## config.mk

```make
export PLATFORM = ihp-sg13g2
export DESIGN_NAME = ball_dir_ctrl_flat
export DESIGN_NICKNAME = d
export VERILOG_FILES = /design/src/rtl/ball_dir_if.sv /design/src/rtl/ball_dir_ctrl.sv /design/src/flat_wrapper.sv
export SDC_FILE = /design/constraint.sdc
export NUM_CORES = 1
export LEC_CHECK = 0
export BUFFER_PORTS_ARGS = -buffer_cell sg13g2_buf_1
export CAP_MARGIN = 10
export CELL_PAD_IN_SITES_DETAIL_PLACEMENT = 1
export CELL_PAD_IN_SITES_GLOBAL_PLACEMENT = 2
export CORE_MARGIN = 18
export CORE_UTILIZATION = 34
export CTS_CLUSTER_SIZE = 8
export DETAILED_ROUTE_END_ITERATION = 8
export PLACE_DENSITY_LB_ADDON = 0.1
export SYNTH_ARGS = -nofsm -noshare
export SYNTH_HDL_FRONTEND = slang
export SYNTH_SLANG_ARGS = --single-unit
```

## constraint.sdc

```tcl
create_clock -name clk -period 1.2 [get_ports clk]
set_input_delay 0.12 -clock clk [delete_from_list [all_inputs] [get_ports clk]]
set_output_delay 0.12 -clock clk [all_outputs]
set_load 0.02 [all_outputs]
```

## src/rtl/ball_dir_if.sv

```systemverilog
// Bus between the pong rules controller and its environment.
// Ball/paddle samples and tick/start strobes in; direction bits and match status out.
interface ball_dir_if #(
    parameter int BIT_OF_WIDTH = 3,
    parameter int SCORE_W      = 4
);
    logic                    en;
    logic                    start;
    logic [BIT_OF_WIDTH-1:0] x_pos;
    logic [BIT_OF_WIDTH-1:0] y_pos;
    logic [BIT_OF_WIDTH-1:0] pad_l_y;
    logic [BIT_OF_WIDTH-1:0] pad_r_y;
    logic                    x_dir;
    logic                    y_dir;
    logic                    endgame;
    logic                    serve;
    logic [SCORE_W-1:0]      score_l;
    logic [SCORE_W-1:0]      score_r;
    logic                    winner;

    modport master (
        output en, start, x_pos, y_pos, pad_l_y, pad_r_y,
        input  x_dir, y_dir, endgame, serve, score_l, score_r, winner
    );

    modport slave (
        input  en, start, x_pos, y_pos, pad_l_y, pad_r_y,
        output x_dir, y_dir, endgame, serve, score_l, score_r, winner
    );
endinterface

```

## src/rtl/ball_dir_ctrl.sv

```systemverilog
// Pong direction/rules controller: wall and paddle bounces, goals, scoring, serves, match over.
// Optional macro PADDLE_SPIN_EN: top/bottom paddle-row hits steer y_dir.
module ball_dir_ctrl #(
    parameter int WIDTH        = 8,
    parameter int BIT_OF_WIDTH = 3,
    parameter int PAD_LEN      = 3,
    parameter int SCORE_W      = 4,
    parameter int MAX_SCORE    = 5,
    parameter int HOLD_TICKS   = 4
) (
    input logic        clk,
    input logic        rst,
    ball_dir_if.slave  bus
);
    localparam int PW     = BIT_OF_WIDTH + 1;
    localparam int HOLD_W = $clog2(HOLD_TICKS + 1);

    typedef enum logic [1:0] {IDLE, PLAY, POINT, OVER} state_t;

    state_t              state, state_nxt;
    logic                x_dir_q, y_dir_q, serve_q, winner_q, concede_l_q;
    logic [SCORE_W-1:0]  score_l_q, score_r_q, score_l_inc, score_r_inc;
    logic [HOLD_W-1:0]   hold_q;
    logic [PW-1:0]       y_ext, bot_l, bot_r;
    logic                hit_l, hit_r, bounce_l, bounce_r;
    logic                goal_l, goal_r, goal, match_pt, y_nxt;

    // Paddle span computed one bit wider and clipped so it never wraps past the last row.
    function automatic logic [PW-1:0] pad_bot(input logic [BIT_OF_WIDTH-1:0] top);
        logic [PW-1:0] b;
        b = {1'b0, top} + PW'(PAD_LEN - 1);
        return (b > PW'(WIDTH - 1)) ? PW'(WIDTH - 1) : b;
    endfunction

    assign y_ext    = {1'b0, bus.y_pos};
    assign bot_l    = pad_bot(bus.pad_l_y);
    assign bot_r    = pad_bot(bus.pad_r_y);
    assign hit_l    = ({1'b0, bus.pad_l_y} <= y_ext) && (y_ext <= bot_l);
    assign hit_r    = ({1'b0, bus.pad_r_y} <= y_ext) && (y_ext <= bot_r);
    assign bounce_l = x_dir_q && (bus.x_pos == BIT_OF_WIDTH'(1)) && hit_l;
    assign bounce_r = !x_dir_q && (bus.x_pos == BIT_OF_WIDTH'(WIDTH - 2)) && hit_r;
    assign goal_l   = (bus.x_pos == '0);
    assign goal_r   = (bus.x_pos == BIT_OF_WIDTH'(WIDTH - 1));
    assign goal     = goal_l || goal_r;

    assign score_l_inc = (score_l_q >= SCORE_W'(MAX_SCORE)) ? score_l_q : score_l_q + SCORE_W'(1);
    assign score_r_inc = (score_r_q >= SCORE_W'(MAX_SCORE)) ? score_r_q : score_r_q + SCORE_W'(1);
    assign match_pt    = goal_l ? (score_r_inc == SCORE_W'(MAX_SCORE))
                                : (score_l_inc == SCORE_W'(MAX_SCORE));

    always_comb begin
        y_nxt = y_dir_q;
        if (!y_dir_q && bus.y_pos == BIT_OF_WIDTH'(WIDTH - 1)) y_nxt = 1'b1;
        else if (y_dir_q && bus.y_pos == '0)                   y_nxt = 1'b0;
`ifdef PADDLE_SPIN_EN
        // Spin applies off the wall rows only; at rows 0 and WIDTH-1 the wall rule stands.
        if ((bounce_l || bounce_r) && bus.y_pos != '0 && bus.y_pos != BIT_OF_WIDTH'(WIDTH - 1)) begin
            if (bus.y_pos == (bounce_l ? bus.pad_l_y : bus.pad_r_y)) y_nxt = 1'b1;
            else if (y_ext == (bounce_l ? bot_l : bot_r))            y_nxt = 1'b0;
        end
`endif
    end

    always_ff @(posedge clk or posedge rst) begin
        if (rst) state <= IDLE;
        else     state <= state_nxt;
    end

    always_comb begin
        state_nxt = state;
        case (state)
            IDLE:    if (bus.start) state_nxt = PLAY;
            PLAY:    if (bus.en && goal) state_nxt = match_pt ? OVER : POINT;
            POINT:   if (bus.en && hold_q <= HOLD_W'(1)) state_nxt = PLAY;
            OVER:    if (bus.start) state_nxt = PLAY;
            default: state_nxt = IDLE;
        endcase
    end

    always_comb begin
        bus.x_dir   = x_dir_q;
        bus.y_dir   = y_dir_q;
        bus.endgame = (state != PLAY);
        bus.serve   = serve_q;
        bus.score_l = score_l_q;
        bus.score_r = score_r_q;
        bus.winner  = winner_q;
    end

    always_ff @(posedge clk or posedge rst) begin
        if (rst) begin
            x_dir_q     <= 1'b0;
            y_dir_q     <= 1'b0;
            serve_q     <= 1'b0;
            winner_q    <= 1'b0;
            concede_l_q <= 1'b0;
            score_l_q   <= '0;
            score_r_q   <= '0;
            hold_q      <= '0;
        end else begin
            serve_q <= (state_nxt == PLAY) && (state != PLAY);
            case (state)
                IDLE, OVER: if (bus.start) begin
                    x_dir_q   <= 1'b0;
                    y_dir_q   <= 1'b0;
                    winner_q  <= 1'b0;
                    score_l_q <= '0;
                    score_r_q <= '0;
                    hold_q    <= '0;
                end
                PLAY: if (bus.en) begin
                    y_dir_q <= y_nxt;
                    if (goal) begin
                        if (goal_l) score_r_q <= score_r_inc;
                        else        score_l_q <= score_l_inc;
                        concede_l_q <= goal_l;
                        hold_q      <= match_pt ? '0 : HOLD_W'(HOLD_TICKS);
                        if (match_pt) winner_q <= goal_l;
                    end else if (bounce_l) begin
                        x_dir_q <= 1'b0;
                    end else if (bounce_r) begin
                        x_dir_q <= 1'b1;
                    end
                end
                POINT: if (bus.en) begin
                    if (hold_q != '0) hold_q <= hold_q - HOLD_W'(1);
                    // Serve heads toward whoever conceded; y alternates every serve.
                    if (hold_q <= HOLD_W'(1)) begin
                        x_dir_q <= concede_l_q;
                        y_dir_q <= ~y_dir_q;
                    end
                end
                default: ;
            endcase
        end
    end
endmodule

```

## src/flat_wrapper.sv

```systemverilog
// flat-port wrapper written by rule: the top's interface ports become plain ports
module ball_dir_ctrl_flat 
#(
    parameter int WIDTH        = 8,
    parameter int BIT_OF_WIDTH = 3,
    parameter int PAD_LEN      = 3,
    parameter int SCORE_W      = 4,
    parameter int MAX_SCORE    = 5,
    parameter int HOLD_TICKS   = 4
)
  (clk, rst, bus_en, bus_start, bus_x_pos, bus_y_pos, bus_pad_l_y, bus_pad_r_y, bus_x_dir, bus_y_dir, bus_endgame, bus_serve, bus_score_l, bus_score_r, bus_winner);
  ball_dir_if #(.BIT_OF_WIDTH(BIT_OF_WIDTH), .SCORE_W(SCORE_W)) bus_i ();
  input logic clk;
  input logic rst;
  input wire logic [$bits(bus_i.en)-1:0] bus_en;
  input wire logic [$bits(bus_i.start)-1:0] bus_start;
  input wire logic [$bits(bus_i.x_pos)-1:0] bus_x_pos;
  input wire logic [$bits(bus_i.y_pos)-1:0] bus_y_pos;
  input wire logic [$bits(bus_i.pad_l_y)-1:0] bus_pad_l_y;
  input wire logic [$bits(bus_i.pad_r_y)-1:0] bus_pad_r_y;
  output wire logic [$bits(bus_i.x_dir)-1:0] bus_x_dir;
  output wire logic [$bits(bus_i.y_dir)-1:0] bus_y_dir;
  output wire logic [$bits(bus_i.endgame)-1:0] bus_endgame;
  output wire logic [$bits(bus_i.serve)-1:0] bus_serve;
  output wire logic [$bits(bus_i.score_l)-1:0] bus_score_l;
  output wire logic [$bits(bus_i.score_r)-1:0] bus_score_r;
  output wire logic [$bits(bus_i.winner)-1:0] bus_winner;
  assign bus_i.en = bus_en;
  assign bus_i.start = bus_start;
  assign bus_i.x_pos = bus_x_pos;
  assign bus_i.y_pos = bus_y_pos;
  assign bus_i.pad_l_y = bus_pad_l_y;
  assign bus_i.pad_r_y = bus_pad_r_y;
  assign bus_x_dir = bus_i.x_dir;
  assign bus_y_dir = bus_i.y_dir;
  assign bus_endgame = bus_i.endgame;
  assign bus_serve = bus_i.serve;
  assign bus_score_l = bus_i.score_l;
  assign bus_score_r = bus_i.score_r;
  assign bus_winner = bus_i.winner;
  ball_dir_ctrl #(.WIDTH(WIDTH), .BIT_OF_WIDTH(BIT_OF_WIDTH), .PAD_LEN(PAD_LEN), .SCORE_W(SCORE_W), .MAX_SCORE(MAX_SCORE), .HOLD_TICKS(HOLD_TICKS)) u_core (.clk(clk), .rst(rst), .bus(bus_i));
endmodule
```

# --- Yosys cells after proc, flatten, opt, wreduce, memory -nomap -nowiden ---
# Index checks and enable logic that the tools add are counted.
totals:
  reg_bits: 18
  input_bits: 16
  out_inout_bits: 13
  word_cells: 118
op_classes:
  add_sub_neg: 5
  order_cmp: 9
  eq_ne: 23
  muxes: 44
  bitwise_logic: 1
  n_reduce_logical: 27
ops:
  columns: ["operator", "count"]
  rows:
  - ["4-bit two-way mux", 11]
  - ["5-bit AND reduction", 5]
  - ["3-bit two-way mux", 6]
  - ["1-bit two-way mux", 17]
  - ["4-bit one-hot mux with 2 select lines", 2]
  - ["2-bit by 1-bit inequality test with 1-bit output, second input constant", 7]
  - ["1-bit logical AND", 11]
  - ["3-bit == test, second input constant", 3]
  - ["3-bit one-hot mux with 3 select lines", 1]
  - ["3-bit by 2-bit adder with 4-bit output, second input constant", 2]
  - ["4-bit by 1-bit adder with 4-bit output, second input constant", 2]
  - ["4-bit by 3-bit == test with 1-bit output, second input constant", 2]
  - ["4-bit by 3-bit greater-or-equal comparator with 1-bit output, second input constant", 2]
  - ["4-bit by 3-bit greater-than comparator with 1-bit output, second input constant", 2]
  - ["3-bit by 4-bit <= comparator with 1-bit output", 2]
  - ["2-bit inequality test, second input constant", 4]
  - ["3-bit <= comparator", 2]
  - ["3-bit zero test", 2]
  - ["2-bit two-way mux", 3]
  - ["3-bit by 1-bit inequality test with 1-bit output, second input constant", 2]
  - ["1-bit one-hot mux with 3 select lines", 2]
  - ["2-bit one-hot mux with 3 select lines", 1]
  - ["6-bit AND reduction", 1]
  - ["2-bit by 1-bit == test with 1-bit output, second input constant", 2]
  - ["other kinds (13)", 15]

# --- Depth between registers and ports, before layout ---
# Gate-level depths: netlist of run 1.
depth:
  depth_word: 11
  mapped_depth: 7
  depth_no_buf: 6

# --- Worst setup path after synthesis of run 1 ---
# No wires, ideal clock.
synth_timing:
  path_type: "register -> register"
  startpoint: "register u_core.state[1]"
  endpoint: "register u_core.hold_q[1]"
  setup_time_ns: 0.129
  arrival_time_ns: 0.830
  required_ns: 1.071
  path_slack_ns: 0.241
  path_stages_with_launch: 6
  n_path_buf: 0
  synth_period_minus_slack_ns: 0.959
  path_cell_list: "dfrbpq_1 > nor2b_2 > nor3_2 > a221oi_1 > o21ai_1 > o21ai_1"
synth_between:
  elab_chain_cells: 4
  word_cells_on_any_way: 12
  classes_between: "eq/ne: 8; mux: 1; reduce/logical: 3"
synth_rtl:
  columns: ["item", "line", "text"]
  rows:
  - ["start, declared", "ball_dir_ctrl.sv:20", "state_t state, state_nxt;"]
  - ["start signal, assigned", "ball_dir_ctrl.sv:66", "else state <= state_nxt;"]
  - ["2-bit == test or 2-bit zero test (tied branches)", "ball_dir_ctrl.sv:102", "case (state)"]
  - ["2-bit OR reduction (no source line)", null, null]
  - ["2-bit by 1-bit inequality test with 1-bit output (no source line)", null, null]
  - ["5-bit AND reduction (no source line)", null, null]
  - ["end signal, assigned", "ball_dir_ctrl.sv:117", "hold_q <= match_pt ? '0 : HOLD_W'(HOLD_TICKS);"]
  - ["end signal, assigned", "ball_dir_ctrl.sv:126", "if (hold_q != '0) hold_q <= hold_q - HOLD_W'(1);"]
  - ["end, declared", "ball_dir_ctrl.sv:23", "logic [HOLD_W-1:0] hold_q;"]
# Parallel ways exist; a longest one is shown, timed or not.
# A chain may end at the register's enable or synchronous reset.

# --- Worst setup path in the final report of run 1 ---
layout_timing:
  startpoint: "register u_core.state[0]"
  endpoint: "register u_core.score_l_q[2], in the netlist u_core.bus.score_l[2]"
layout_between:
  elab_chain_cells: 4
  word_cells_on_any_way: 11
  classes_between: "eq/ne: 6; mux: 1; reduce/logical: 4"
layout_rtl:
  columns: ["item", "line", "text"]
  rows:
  - ["2-bit == test or 2-bit zero test (tied branches)", "ball_dir_ctrl.sv:102", null]
  - ["2-bit OR reduction (no source line)", null, null]
  - ["2-bit by 1-bit inequality test with 1-bit output (no source line) or 2-bit nonzero test (tied branches)", null, null]
  - ["5-bit AND reduction (no source line)", null, null]
  - ["end signal, assigned", "ball_dir_ctrl.sv:115", "else score_l_q <= score_l_inc;"]
  - ["end, declared", "ball_dir_ctrl.sv:22", "logic [SCORE_W-1:0] score_l_q, score_r_q, score_l_inc, score_r_inc;"]
# Parallel ways exist; a longest one is shown, timed or not.

==> report_table.html, run 1 <==
<table>
<tr><th>Metric</th><th>Value</th></tr>
<tr><th colspan="2">Outcome</th></tr>
<tr><td>Run status</td><td>finished, final reports clean</td></tr>
<tr><th colspan="2">Clock tree</th></tr>
<tr><td>Clock latency of the later-clocked register in the worst-skew pair</td><td>0.19 ns</td></tr>
<tr><td>CTS clk-pin slew, worst paths</td><td>0.04 ns</td></tr>
<tr><td>Buffer cell driving the clock tree root</td><td>sg13g2_buf_4</td></tr>
<tr><td>Bufs on Longest Clock Path</td><td>2</td></tr>
<tr><td>Inserted Clock Buffers</td><td>5</td></tr>
<tr><td>CTS sink cnt</td><td>18</td></tr>
<tr><td>Number of levels the H-tree was split into</td><td>2</td></tr>
<tr><td>Hold_buf cts</td><td>0</td></tr>
<tr><td>CTS tree</td><td>done</td></tr>
<tr><th colspan="2">STA</th></tr>
<tr><td>Total count of hold-check failures in the final report</td><td>0</td></tr>
<tr><td>Final setup TNS</td><td>0 ns</td></tr>
<tr><td>Final max-slew violation count</td><td>0</td></tr>
<tr><td>Final clock period utilization by the worst path</td><td>91.1%</td></tr>
<tr><td>Worst-Margin Slew</td><td>0.299 ns</td></tr>
<tr><td>Final number of setup-violating endpoints</td><td>0</td></tr>
<tr><td>Worst clock skew</td><td>0.00796 ns</td></tr>
<tr><td>Fin crit period</td><td>1.09 ns</td></tr>
<tr><td>Remaining max-slew budget at the tightest pin</td><td>88.1%</td></tr>
<tr><td>RSZ-0062 raised after global routing</td><td>false</td></tr>
<tr><td>Number of max-fanout violations in the final report</td><td>0</td></tr>
<tr><td>Timing-limited maximum frequency</td><td>915 MHz</td></tr>
<tr><th colspan="2">Die</th></tr>
<tr><td>Die footprint</td><td>13300 um2</td></tr>
<tr><td>Die H</td><td>115 um</td></tr>
<tr><td>Ports</td><td>29</td></tr>
<tr><td>X dimension of the die</td><td>115 um</td></tr>
<tr><td>Tap cell instance count</td><td>0</td></tr>
<tr><td># rows</td><td>20</td></tr>
<tr><td>Placeable core region</td><td>5950 um2</td></tr>
<tr><td>Effective utilization at floorplan</td><td>35.9%</td></tr>
<tr><th colspan="2">Synthesis</th></tr>
<tr><td>Number of synthesis warnings</td><td>1</td></tr>
<tr><td>Number of standard cells after synthesis</td><td>144</td></tr>
<tr><td>Synth area leader</td><td>sg13g2_dfrbpq_1</td></tr>
<tr><td>Post-synthesis average cell area</td><td>14.8 um2</td></tr>
<tr><td>Synth unique cells</td><td>28</td></tr>
<tr><td>Leading cell types by total area after synthesis</td><td>sg13g2_dfrbpq_1 41%, sg13g2_mux2_1 6.8%, sg13g2_o21ai_1 6.8%</td></tr>
<tr><td>Synthesized area</td><td>2130 um2</td></tr>
<tr><td>Area fraction of the dominant cell type after synthesis</td><td>41.3%</td></tr>
<tr><td>Seq/Total Area, Yosys</td><td>41.3%</td></tr>
<tr><td>Flip-flop and latch count after synthesis</td><td>18</td></tr>
<tr><td>Number of nets in the synthesized netlist</td><td>160</td></tr>
<tr><td>Top_reg_cell synth</td><td>sg13g2_dfrbpq_1</td></tr>
<tr><th colspan="2">Critical path</th></tr>
<tr><td>Endpoint type of the worst setup path</td><td>flop</td></tr>
<tr><td>Kind of start point of the critical path</td><td>flop</td></tr>
<tr><td>Arrival time reported for the critical path endpoint</td><td>1.15 ns</td></tr>
<tr><td>Crit-path max cell delay</td><td>0.23 ns</td></tr>
<tr><td>Reg2reg setup slack</td><td>0.11 ns</td></tr>
<tr><td>Buffers &amp; Inverters on Critical Path</td><td>1</td></tr>
<tr><td>List of cells traversed by the critical path</td><td>buf_2 -&gt; nand2_1 -&gt; o21ai_1 -&gt; mux2_1 -&gt; nand4_1 -&gt; a21oi_1</td></tr>
<tr><td>Highest net fanout along the worst path</td><td>6</td></tr>
<tr><td>Dominant delay contributor by cell family on the critical path</td><td>flip-flops</td></tr>
<tr><td>Required time of the worst setup path</td><td>1.26 ns</td></tr>
<tr><td>Cell type of the slowest stage on the worst timing path</td><td>sg13g2_dfrbpq_1</td></tr>
<tr><td>Setup CP Type</td><td>reg2reg</td></tr>
<tr><th colspan="2">Place</th></tr>
<tr><td>HPWL Detailed</td><td>3.83 mm</td></tr>
<tr><td>Routability congestion estimate</td><td>0.531</td></tr>
<tr><td>Number of port buffers</td><td>28</td></tr>
<tr><td>Cell area after placement</td><td>2370 um2</td></tr>
<tr><th colspan="2">Global route</th></tr>
<tr><td>Overall Global Routing Usage</td><td>4.98%</td></tr>
<tr><td>First-pass GRT wire length</td><td>7.58 mm</td></tr>
<tr><td>Remaining Overflow, GRT</td><td>0</td></tr>
<tr><td>Initial antenna violation count</td><td>0</td></tr>
<tr><td>Via count of the first global-routing pass</td><td>1250</td></tr>
<tr><td>Largest net degree at the start of global routing</td><td>9</td></tr>
<tr><th colspan="2">Drt</th></tr>
<tr><td>Top routing layer used</td><td>Metal4</td></tr>
<tr><td>Total Metal3 wirelength after detailed routing</td><td>2.08 mm</td></tr>
<tr><td>Number of DRC markers after the initial detailed-route iteration</td><td>44</td></tr>
<tr><td>Initial DRT Pass Iterations</td><td>4</td></tr>
<tr><td>Remaining design rule violation count</td><td>0</td></tr>
<tr><td>Total number of vias</td><td>1131</td></tr>
<tr><td>Total routed wirelength</td><td>4.72 mm</td></tr>
<tr><td>Post-detailed-route count of antenna-violating nets</td><td>0</td></tr>
<tr><td>Length of routed Metal4 wiring</td><td>25 um</td></tr>
<tr><td>Routed len/inst</td><td>24.8 um</td></tr>
<tr><td>Vias/cell</td><td>5.95</td></tr>
<tr><td>Wire length the detailed router placed on Metal2</td><td>2.62 mm</td></tr>
<tr><th colspan="2">Finish</th></tr>
<tr><td>Layout Area Growth over Synthesis</td><td>16.3%</td></tr>
<tr><td>Layout fillers</td><td>449</td></tr>
<tr><td>Most frequent cells in the layout</td><td>39 x sg13g2_buf_1, 17 x sg13g2_dfrbpq_1, 16 x sg13g2_o21ai_1, 15 x sg13g2_nor2_1, 14 x sg13g2_inv_1</td></tr>
<tr><td>Most common library cell in the layout ignoring fill and taps</td><td>sg13g2_buf_1</td></tr>
<tr><td>Net count of the finished layout</td><td>206</td></tr>
<tr><td>Number of antenna cells inserted</td><td>0</td></tr>
<tr><td>Share of cells above drive strength 1</td><td>7.37%</td></tr>
<tr><td>Finished Cell Area</td><td>2480 um2</td></tr>
<tr><th colspan="2">Power</th></tr>
<tr><td>Maximum vdd drop</td><td>0.00612 V</td></tr>
<tr><td>Leakage power figure</td><td>0.207 uW</td></tr>
<tr><td>Power density relative to cell area</td><td>996 nW/um2</td></tr>
<tr><th colspan="2">Flow run</th></tr>
<tr><td>Maximum Capacitance Violations</td><td>0</td></tr>
<tr><th colspan="2">Min path</th></tr>
<tr><td>Hold Path Class</td><td>in2async</td></tr>
</table>
## registers in the layout, summed over array words and instances (netlist names)
name	flops
u_core.concede_l_q	1
u_core.hold_q	3
u_core.bus.score_r	4
u_core.bus.serve	1
u_core.bus.score_l	4
u_core.bus.x_dir	1
u_core.bus.y_dir	1
u_core.bus.winner	1
u_core.state	2
## path summary, 6_finish.rpt
path / from / to / depth (start not counted)
max: u_core.state[0]$_DFF_PP0_ / u_core.bus.score_l[2]$_DFFE_PP0P_ / 6
min: rst / u_core.bus.serve$_DFF_PP0_ / 2
max reg2reg: u_core.state[0]$_DFF_PP0_ / u_core.bus.score_l[2]$_DFFE_PP0P_ / 6
min reg2reg: u_core.bus.winner$_DFFE_PP0P_ / u_core.bus.winner$_DFFE_PP0P_ / 2
max in group asynchronous: rst / u_core.state[0]$_DFF_PP0_ / 3
min in group clk: bus_en / u_core.hold_q[0]$_DFFE_PP0P_ / 4
## cell usage after synthesis, types with 4 or more instances
cell type	instances
sg13g2_nand3_1	5
sg13g2_a21oi_1	12
sg13g2_inv_1	12
sg13g2_nor3_1	7
sg13g2_nand2b_1	8
sg13g2_nand2_1	6
sg13g2_nor4_1	4
sg13g2_o21ai_1	16
sg13g2_mux2_1	8
sg13g2_nand4_1	5
sg13g2_nor2_1	15
sg13g2_dfrbpq_1	18
## per-layer routing
metal,global-route usage (%),vias up
Metal5,0,-
Metal2,13.1,502
Metal3,7.57,12
Metal4,0,0
Metal1,-,617
## repair_timing
item                       4_1_cts  5_1_grt
resized for setup                0        2
setup buffers                    0        3
setup endpoints to repair        0        5
## area by class of cell
class | count | area, um2 | area share (%)
multi-input cells | 111 | 1140 | 46.0
flip-flops and latches | 18 | 884 | 35.6
repair buffers | 41 | 301 | 12.1
clock buffers | 5 | 72.6 | 2.92
inverters | 13 | 72.6 | 2.92
clock inverters | 2 | 10.9 | 0.439
## report_power, final
part / internal [uW] / total (uW) / switching [uW]
clock network: 158 / 310 / 151
logic: 387 / 929 / 542
registers: 1100 / 1230 / 132
## kinds of logic (layout without fill, tap and decap cells)
kind of cell           after synthesis  count (layout)  synth area share (%)
AND/OR/NAND/NOR                     61              61                  26.0
AO/OA/AOI/OAI                       37              37                  17.3
flip-flops                          18              18                  41.3
buffers and inverters               15              61                  5.19
multiplexers                         8               8                  6.80
XOR/XNOR                             5               5                  3.40
## per-stage QoR
step | worst slack, ns | std cells | utilization, % | total power, uW | hold slack (ns)
3_3_place_gp | 0.109 | 180 | 39.9 | 2130 | 0.294
4_1_cts | 0.0559 | 187 | 41.3 | 2470 | 0.177
3_5_place_dp | 0.0784 | 180 | 39.9 | 2150 | 0.298
2_1_floorplan | 0.241 | 144 | - | 1880 | 0.270
6_report | 0.107 | 190 | 41.7 | 2470 | 0.181
5_1_grt | 0.00486 | 190 | 41.7 | 2640 | 0.182
(Power assumes the default switching activity.)
==> inputs of run 2 (changes only) <==
- MAX_ROUTING_LAYER: unset -> Metal4
==> run 2 against run 1 <==
Critical path depth is the same. Largest power group unchanged. Via count up 0.53%. Non-clock buffer count stayed put. Critical endpoint is now u_core.bus.x_dir$_DFFE_PP0P_.
==> report_table.html, run 2 (synthesized netlist as in run 1, its figures left out) <==
<table>
<tr><th>Metric</th><th>Value</th></tr>
<tr><th colspan="2">Finish</th></tr>
<tr><td>Fin cells</td><td>190</td></tr>
<tr><td>Net count of the finished layout</td><td>206</td></tr>
<tr><td>Layout Area Growth over Synthesis</td><td>16.3%</td></tr>
<tr><td>Layout fillers</td><td>449</td></tr>
<tr><td>Most frequent cells in the layout</td><td>39 x sg13g2_buf_1, 17 x sg13g2_dfrbpq_1, 16 x sg13g2_o21ai_1, 15 x sg13g2_nor2_1, 14 x sg13g2_inv_1</td></tr>
<tr><td>Share of cells above drive strength 1</td><td>7.37%</td></tr>
<tr><td>Most common library cell in the layout ignoring fill and taps</td><td>sg13g2_buf_1</td></tr>
<tr><td>Number of antenna cells inserted</td><td>0</td></tr>
<tr><th colspan="2">Critical path</th></tr>
<tr><td>Highest net fanout along the worst path</td><td>6</td></tr>
<tr><td>Endpoint type of the worst setup path</td><td>flop</td></tr>
<tr><td>Setup CP Type</td><td>reg2reg</td></tr>
<tr><td>Crit-path max cell delay</td><td>0.23 ns</td></tr>
<tr><td>Kind of start point of the critical path</td><td>flop</td></tr>
<tr><td>Arrival time reported for the critical path endpoint</td><td>1.13 ns</td></tr>
<tr><td>List of cells traversed by the critical path</td><td>buf_2 -&gt; nand2b_1 -&gt; o21ai_1 -&gt; a21oi_1 -&gt; a21oi_1 -&gt; a221oi_1</td></tr>
<tr><td>Buffers &amp; Inverters on Critical Path</td><td>1</td></tr>
<tr><td>Cells on worst reg2reg path</td><td>6</td></tr>
<tr><td>Cell count along the critical path</td><td>6</td></tr>
<tr><td>Dominant delay contributor by cell family on the critical path</td><td>compound AO/OA/AOI/OAI gates</td></tr>
<tr><td>Required time of the worst setup path</td><td>1.25 ns</td></tr>
<tr><td>Cell type of the slowest stage on the worst timing path</td><td>sg13g2_dfrbpq_1</td></tr>
<tr><td>Cell type with the highest occurrence count on the critical path</td><td>sg13g2_a21oi_1</td></tr>
<tr><th colspan="2">Power</th></tr>
<tr><td>Total Power</td><td>2470 uW</td></tr>
<tr><td>Leakage power figure</td><td>0.207 uW</td></tr>
<tr><td>Power density relative to cell area</td><td>995 nW/um2</td></tr>
<tr><td>Maximum vdd drop</td><td>0.00612 V</td></tr>
<tr><th colspan="2">Die</th></tr>
<tr><td>Placeable core region</td><td>5950 um2</td></tr>
<tr><td># rows</td><td>20</td></tr>
<tr><td>Die footprint</td><td>13300 um2</td></tr>
<tr><td>Die H</td><td>115 um</td></tr>
<tr><td>Effective utilization at floorplan</td><td>35.9%</td></tr>
<tr><td>Ports</td><td>29</td></tr>
<tr><td>Tap cell instance count</td><td>0</td></tr>
<tr><td>X dimension of the die</td><td>115 um</td></tr>
<tr><th colspan="2">Place</th></tr>
<tr><td>HPWL Detailed</td><td>3.83 mm</td></tr>
<tr><td>Cell count after placement</td><td>180</td></tr>
<tr><td>Number of port buffers</td><td>28</td></tr>
<tr><td>Post-Place Worst Slack</td><td>0.0784 ns</td></tr>
<tr><td>Routability congestion estimate</td><td>0.661</td></tr>
<tr><th colspan="2">Clock tree</th></tr>
<tr><td>CTS clk-pin slew, worst paths</td><td>0.04 ns</td></tr>
<tr><td>Inserted Clock Buffers</td><td>5</td></tr>
<tr><td>Buffer cell driving the clock tree root</td><td>sg13g2_buf_4</td></tr>
<tr><td>Bufs on Longest Clock Path</td><td>2</td></tr>
<tr><td>Number of levels the H-tree was split into</td><td>2</td></tr>
<tr><td>Clock latency of the later-clocked register in the worst-skew pair</td><td>0.19 ns</td></tr>
<tr><td>CTS tree</td><td>done</td></tr>
<tr><td>CTS sink cnt</td><td>18</td></tr>
<tr><th colspan="2">STA</th></tr>
<tr><td>Final setup TNS</td><td>0 ns</td></tr>
<tr><td>Total count of hold-check failures in the final report</td><td>0</td></tr>
<tr><td>RSZ-0062 raised after global routing</td><td>false</td></tr>
<tr><td>Number of max-fanout violations in the final report</td><td>0</td></tr>
<tr><td>Worst clock skew</td><td>0.00801 ns</td></tr>
<tr><td>Final max-slew violation count</td><td>0</td></tr>
<tr><td>Timing-limited maximum frequency</td><td>924 MHz</td></tr>
<tr><td>Final clock period utilization by the worst path</td><td>90.2%</td></tr>
<tr><td>Fin crit period</td><td>1.08 ns</td></tr>
<tr><td>Worst Setup Slack, final</td><td>0.117 ns</td></tr>
<tr><td>Worst-Margin Slew</td><td>0.299 ns</td></tr>
<tr><td>Remaining max-slew budget at the tightest pin</td><td>88.1%</td></tr>
<tr><td>Final number of setup-violating endpoints</td><td>0</td></tr>
<tr><th colspan="2">Global route</th></tr>
<tr><td>Initial antenna violation count</td><td>0</td></tr>
<tr><td>Remaining Overflow, GRT</td><td>0</td></tr>
<tr><td>First-pass GRT wire length</td><td>7.60 mm</td></tr>
<tr><td>Via count of the first global-routing pass</td><td>1257</td></tr>
<tr><td>Largest net degree at the start of global routing</td><td>9</td></tr>
<tr><td>Overall Global Routing Usage</td><td>6.95%</td></tr>
<tr><th colspan="2">Drt</th></tr>
<tr><td>Routed len/inst</td><td>24.9 um</td></tr>
<tr><td>Vias/cell</td><td>5.98</td></tr>
<tr><td>Initial DRT Pass Iterations</td><td>4</td></tr>
<tr><td>Remaining design rule violation count</td><td>0</td></tr>
<tr><td>Post-detailed-route count of antenna-violating nets</td><td>0</td></tr>
<tr><td>Total number of vias</td><td>1137</td></tr>
<tr><td>Total routed wirelength</td><td>4.72 mm</td></tr>
<tr><td>Number of DRC markers after the initial detailed-route iteration</td><td>52</td></tr>
<tr><th colspan="2">Flow run</th></tr>
<tr><td>Maximum Capacitance Violations</td><td>0</td></tr>
<tr><th colspan="2">Min path</th></tr>
<tr><td>Hold Path Class</td><td>in2async</td></tr>
<tr><th colspan="2">Outcome</th></tr>
<tr><td>Run status</td><td>finished, final reports clean</td></tr>
</table>
-- run 2: cell counts in the layout (fill, tap and decap cells not counted) --
Identical to the previous run, type by type.
-- run 2: routing by layer --
metal | GRT usage [%] | routed length [um] | vias to the layer above
Metal3 | 7.62 | 2090 | 14
Metal4 | 0 | 40 | 0
Metal5 | - | 0 | -
Metal2 | 13.0 | 2590 | 506
Metal1 | - | - | 617
-- run 2: area by class of cell --
| class | instances | area, um2 | area share [%] |
|---|---|---|---|
| Clock buffer | 5 | 72.6 | 2.92 |
| Clock inverter | 2 | 10.9 | 0.439 |
| Inverter | 13 | 72.6 | 2.92 |
| Multi-Input combinational cell | 111 | 1140 | 46.0 |
| Sequential cell | 18 | 884 | 35.6 |
| Timing Repair Buffer | 41 | 301 | 12.1 |
-- run 2: what timing repair did --
action,CTS,global route
hold buffers,0,0
setup buffers,0,3
setup endpoints to repair,0,5
gates resized for setup,0,2
-- run 2: per-stage QoR --
| step | hold slack (ns) | utilization, % | area (um2) |
|---|---|---|---|
| 2_1_floorplan | 0.270 | - | 2130 |
| 3_3_place_gp | 0.294 | 39.9 | 2370 |
| 3_5_place_dp | 0.298 | 39.9 | 2370 |
| 4_1_cts | 0.177 | 41.3 | 2460 |
| 5_1_grt | 0.182 | 41.7 | 2480 |
| 6_report | 0.180 | 41.7 | 2480 |
-- run 2: final timing paths --
check	from	to	slack, ns
max reg2reg	u_core.state[0]$_DFF_PP0_	u_core.bus.x_dir$_DFFE_PP0P_	0.12
min in group clk	bus_en	u_core.hold_q[0]$_DFFE_PP0P_	0.23
min reg2reg	u_core.bus.winner$_DFFE_PP0P_	u_core.bus.winner$_DFFE_PP0P_	0.30
max in group asynchronous	rst	u_core.state[0]$_DFF_PP0_	0.72
min	rst	u_core.bus.serve$_DFF_PP0_	0.18
max	u_core.state[0]$_DFF_PP0_	u_core.bus.x_dir$_DFFE_PP0P_	0.12
-- run 2: power breakdown --
part           switching [uW]  total (uW)  internal, uW
Sequential                130        1230          1100
Clock                     151         310           158
Combinational             541         928           387
==> inputs of run 3 (changes only) <==
--- a/config.mk
+++ b/config.mk
@@ -16,4 +16,5 @@
 export MAX_ROUTING_LAYER = Metal4
 export PLACE_DENSITY_LB_ADDON = 0.1
+export REMOVE_ABC_BUFFERS = 1
 export SYNTH_ARGS = -nofsm -noshare
 export SYNTH_HDL_FRONTEND = slang
==> constraint.sdc (replaced) <==
create_clock -name clk -period 1.2 [get_ports clk]
set_input_delay 0.06 -clock clk [delete_from_list [all_inputs] [get_ports clk]]
set_output_delay 0.06 -clock clk [all_outputs]
set_load 0.02 [all_outputs]
==> run 3 against run 2 <==
Clock power about the same. Wire length increased by 1.1%. Largest power group unchanged. Register-to-register slack got worse by 0.03 ns. Die area unchanged.
==> report_table.html, run 3 (synthesized netlist as in run 1, its figures left out) <==
<table>
<tr><th>Metric</th><th>Value</th></tr>
<tr><th colspan="2">Drt</th></tr>
<tr><td>Length of routed Metal4 wiring</td><td>91 um</td></tr>
<tr><td>Total number of vias</td><td>1157</td></tr>
<tr><td>Post-detailed-route count of antenna-violating nets</td><td>0</td></tr>
<tr><td>Total routed wirelength</td><td>4.78 mm</td></tr>
<tr><td>Remaining design rule violation count</td><td>0</td></tr>
<tr><td>Routed len/inst</td><td>25.3 um</td></tr>
<tr><td>Number of DRC markers after the initial detailed-route iteration</td><td>31</td></tr>
<tr><td>Wire length the detailed router placed on Metal2</td><td>2.63 mm</td></tr>
<tr><td>Initial DRT Pass Iterations</td><td>4</td></tr>
<tr><td>Vias/cell</td><td>6.12</td></tr>
<tr><td>Total Metal3 wirelength after detailed routing</td><td>2.06 mm</td></tr>
<tr><th colspan="2">Clock tree</th></tr>
<tr><td>Buffer cell driving the clock tree root</td><td>sg13g2_buf_4</td></tr>
<tr><td>Clock latency of the later-clocked register in the worst-skew pair</td><td>0.19 ns</td></tr>
<tr><td>Inserted Clock Buffers</td><td>5</td></tr>
<tr><td>Bufs on Longest Clock Path</td><td>2</td></tr>
<tr><td>Hold_buf cts</td><td>0</td></tr>
<tr><td>Post-CTS Resized</td><td>0</td></tr>
<tr><td>CTS tree</td><td>done</td></tr>
<tr><td>CTS clk-pin slew, worst paths</td><td>0.05 ns</td></tr>
<tr><td>Number of levels the H-tree was split into</td><td>2</td></tr>
<tr><td>Post-CTS setup buffer count</td><td>0</td></tr>
<tr><td>CTS sink cnt</td><td>18</td></tr>
<tr><th colspan="2">Critical path</th></tr>
<tr><td>Required time of the worst setup path</td><td>1.26 ns</td></tr>
<tr><td>Crit-path max cell delay</td><td>0.28 ns</td></tr>
<tr><td>List of cells traversed by the critical path</td><td>buf_1 -&gt; a21oi_1 -&gt; a221oi_1 -&gt; o21ai_1 -&gt; o21ai_1</td></tr>
<tr><td>Highest net fanout along the worst path</td><td>6</td></tr>
<tr><td>Cell type of the slowest stage on the worst timing path</td><td>sg13g2_a221oi_1</td></tr>
<tr><td>Dominant delay contributor by cell family on the critical path</td><td>compound AO/OA/AOI/OAI gates</td></tr>
<tr><td>Arrival time reported for the critical path endpoint</td><td>1.17 ns</td></tr>
<tr><td>Kind of start point of the critical path</td><td>flop</td></tr>
<tr><td>Cell type with the highest occurrence count on the critical path</td><td>sg13g2_o21ai_1</td></tr>
<tr><td>Endpoint type of the worst setup path</td><td>flop</td></tr>
<tr><td>Buffers &amp; Inverters on Critical Path</td><td>1</td></tr>
<tr><td>Setup CP Type</td><td>reg2reg</td></tr>
<tr><th colspan="2">Die</th></tr>
<tr><td># rows</td><td>20</td></tr>
<tr><td>Die footprint</td><td>13300 um2</td></tr>
<tr><td>Placeable core region</td><td>5950 um2</td></tr>
<tr><td>Tap cell instance count</td><td>0</td></tr>
<tr><td>X dimension of the die</td><td>115 um</td></tr>
<tr><td>Die H</td><td>115 um</td></tr>
<tr><td>Effective utilization at floorplan</td><td>35.9%</td></tr>
<tr><td>Ports</td><td>29</td></tr>
<tr><th colspan="2">STA</th></tr>
<tr><td>RSZ-0062 raised after global routing</td><td>false</td></tr>
<tr><td>Remaining max-slew budget at the tightest pin</td><td>88.1%</td></tr>
<tr><td>Final number of setup-violating endpoints</td><td>0</td></tr>
<tr><td>Final clock period utilization by the worst path</td><td>92.8%</td></tr>
<tr><td>Final setup TNS</td><td>0 ns</td></tr>
<tr><td>Timing-limited maximum frequency</td><td>898 MHz</td></tr>
<tr><td>Worst Setup Slack, final</td><td>0.0868 ns</td></tr>
<tr><td>Fin crit period</td><td>1.11 ns</td></tr>
<tr><td>Total count of hold-check failures in the final report</td><td>0</td></tr>
<tr><td>Final max-slew violation count</td><td>0</td></tr>
<tr><td>Worst clock skew</td><td>0.00916 ns</td></tr>
<tr><td>Number of max-fanout violations in the final report</td><td>0</td></tr>
<tr><td>Worst-Margin Slew</td><td>0.299 ns</td></tr>
<tr><th colspan="2">Power</th></tr>
<tr><td>Power density relative to cell area</td><td>991 nW/um2</td></tr>
<tr><td>Leakage power figure</td><td>0.208 uW</td></tr>
<tr><td>Maximum vdd drop</td><td>0.00561 V</td></tr>
<tr><th colspan="2">Flow run</th></tr>
<tr><td>Maximum Capacitance Violations</td><td>0</td></tr>
<tr><th colspan="2">Global route</th></tr>
<tr><td>Largest net degree at the start of global routing</td><td>9</td></tr>
<tr><td>Overall Global Routing Usage</td><td>7.50%</td></tr>
<tr><td>Via count of the first global-routing pass</td><td>1260</td></tr>
<tr><td>Initial antenna violation count</td><td>0</td></tr>
<tr><td>Remaining Overflow, GRT</td><td>0</td></tr>
<tr><td>First-pass GRT wire length</td><td>8.09 mm</td></tr>
<tr><th colspan="2">Place</th></tr>
<tr><td>Cell count after placement</td><td>182</td></tr>
<tr><td>Routability congestion estimate</td><td>0.616</td></tr>
<tr><td>Number of port buffers</td><td>28</td></tr>
<tr><td>Post-Place Worst Slack</td><td>0.0827 ns</td></tr>
<tr><td>HPWL Detailed</td><td>3.94 mm</td></tr>
<tr><th colspan="2">Finish</th></tr>
<tr><td>Most frequent cells in the layout</td><td>39 x sg13g2_buf_1, 18 x sg13g2_dfrbpq_1, 16 x sg13g2_o21ai_1, 15 x sg13g2_nor2_1, 14 x sg13g2_inv_1</td></tr>
<tr><td>Net count of the finished layout</td><td>205</td></tr>
<tr><td>Layout Area Growth over Synthesis</td><td>16.1%</td></tr>
<tr><td>Number of antenna cells inserted</td><td>0</td></tr>
<tr><td>Share of cells above drive strength 1</td><td>6.88%</td></tr>
<tr><td>Most common library cell in the layout ignoring fill and taps</td><td>sg13g2_buf_1</td></tr>
<tr><td>Fin util</td><td>41.6%</td></tr>
<tr><td>Fin cells</td><td>189</td></tr>
<tr><th colspan="2">Outcome</th></tr>
<tr><td>Run status</td><td>finished, final reports clean</td></tr>
<tr><th colspan="2">Min path</th></tr>
<tr><td>Hold Path Class</td><td>in2async</td></tr>
</table>
==> run 3: changes by cell type in the layout (fill, tap and decap cells not counted), sizes merged <==
cell and delta:
buf -1
==> run 3: path summary, 6_finish.rpt <==
path	startpoint	to	slack, ns	cells past startpoint
worst max register to register	u_core.state[0]$_DFF_PP0_	u_core.hold_q[1]$_DFFE_PP0P_	0.09	5
min in group clk	bus_y_pos[0]	u_core.bus.y_dir$_DFFE_PP0P_	0.19	5
worst min-delay path	rst	u_core.bus.score_l[0]$_DFFE_PP0P_	0.12	2
max in group asynchronous	rst	u_core.bus.y_dir$_DFFE_PP0P_	0.78	3
worst min register to register	u_core.bus.winner$_DFFE_PP0P_	u_core.bus.winner$_DFFE_PP0P_	0.30	2
worst max-delay path	u_core.state[0]$_DFF_PP0_	u_core.hold_q[1]$_DFFE_PP0P_	0.09	5
==> run 3: layer usage <==
metal   part of all wire [%]  global-route usage [%]  up-vias
Metal1                     -                       -      621
Metal2                    55                    14.1      514
Metal3                    43                    8.15       22
Metal4                   1.9                       0        0
Metal5                     0                       -        -
==> run 3: through the flow <==
step / total power [uW] / hold slack (ns) / cell area (um2)
2_1_floorplan: 1830 / 0.210 / 2100
3_3_place_gp: 2130 / 0.285 / 2390
3_5_place_dp: 2160 / 0.287 / 2390
6_report: 2460 / 0.119 / 2480
4_1_cts: 2480 / 0.117 / 2470
5_1_grt: 2640 / 0.113 / 2480
==> run 3: layout make-up <==
class	instances	area, um2
Sequential cell	18	882
Multi-Input combinational cell	111	1150
Fill cell	450	3470
Clock inverter	2	10.9
Inverter	13	72.6
Timing Repair Buffer	40	292
Clock buffer	5	72.6
==> run 3: power by group <==
part | switching (uW) | internal (uW) | total [uW]
clock network | 153 | 158 | 311
logic | 553 | 370 | 923
registers | 122 | 1100 | 1220
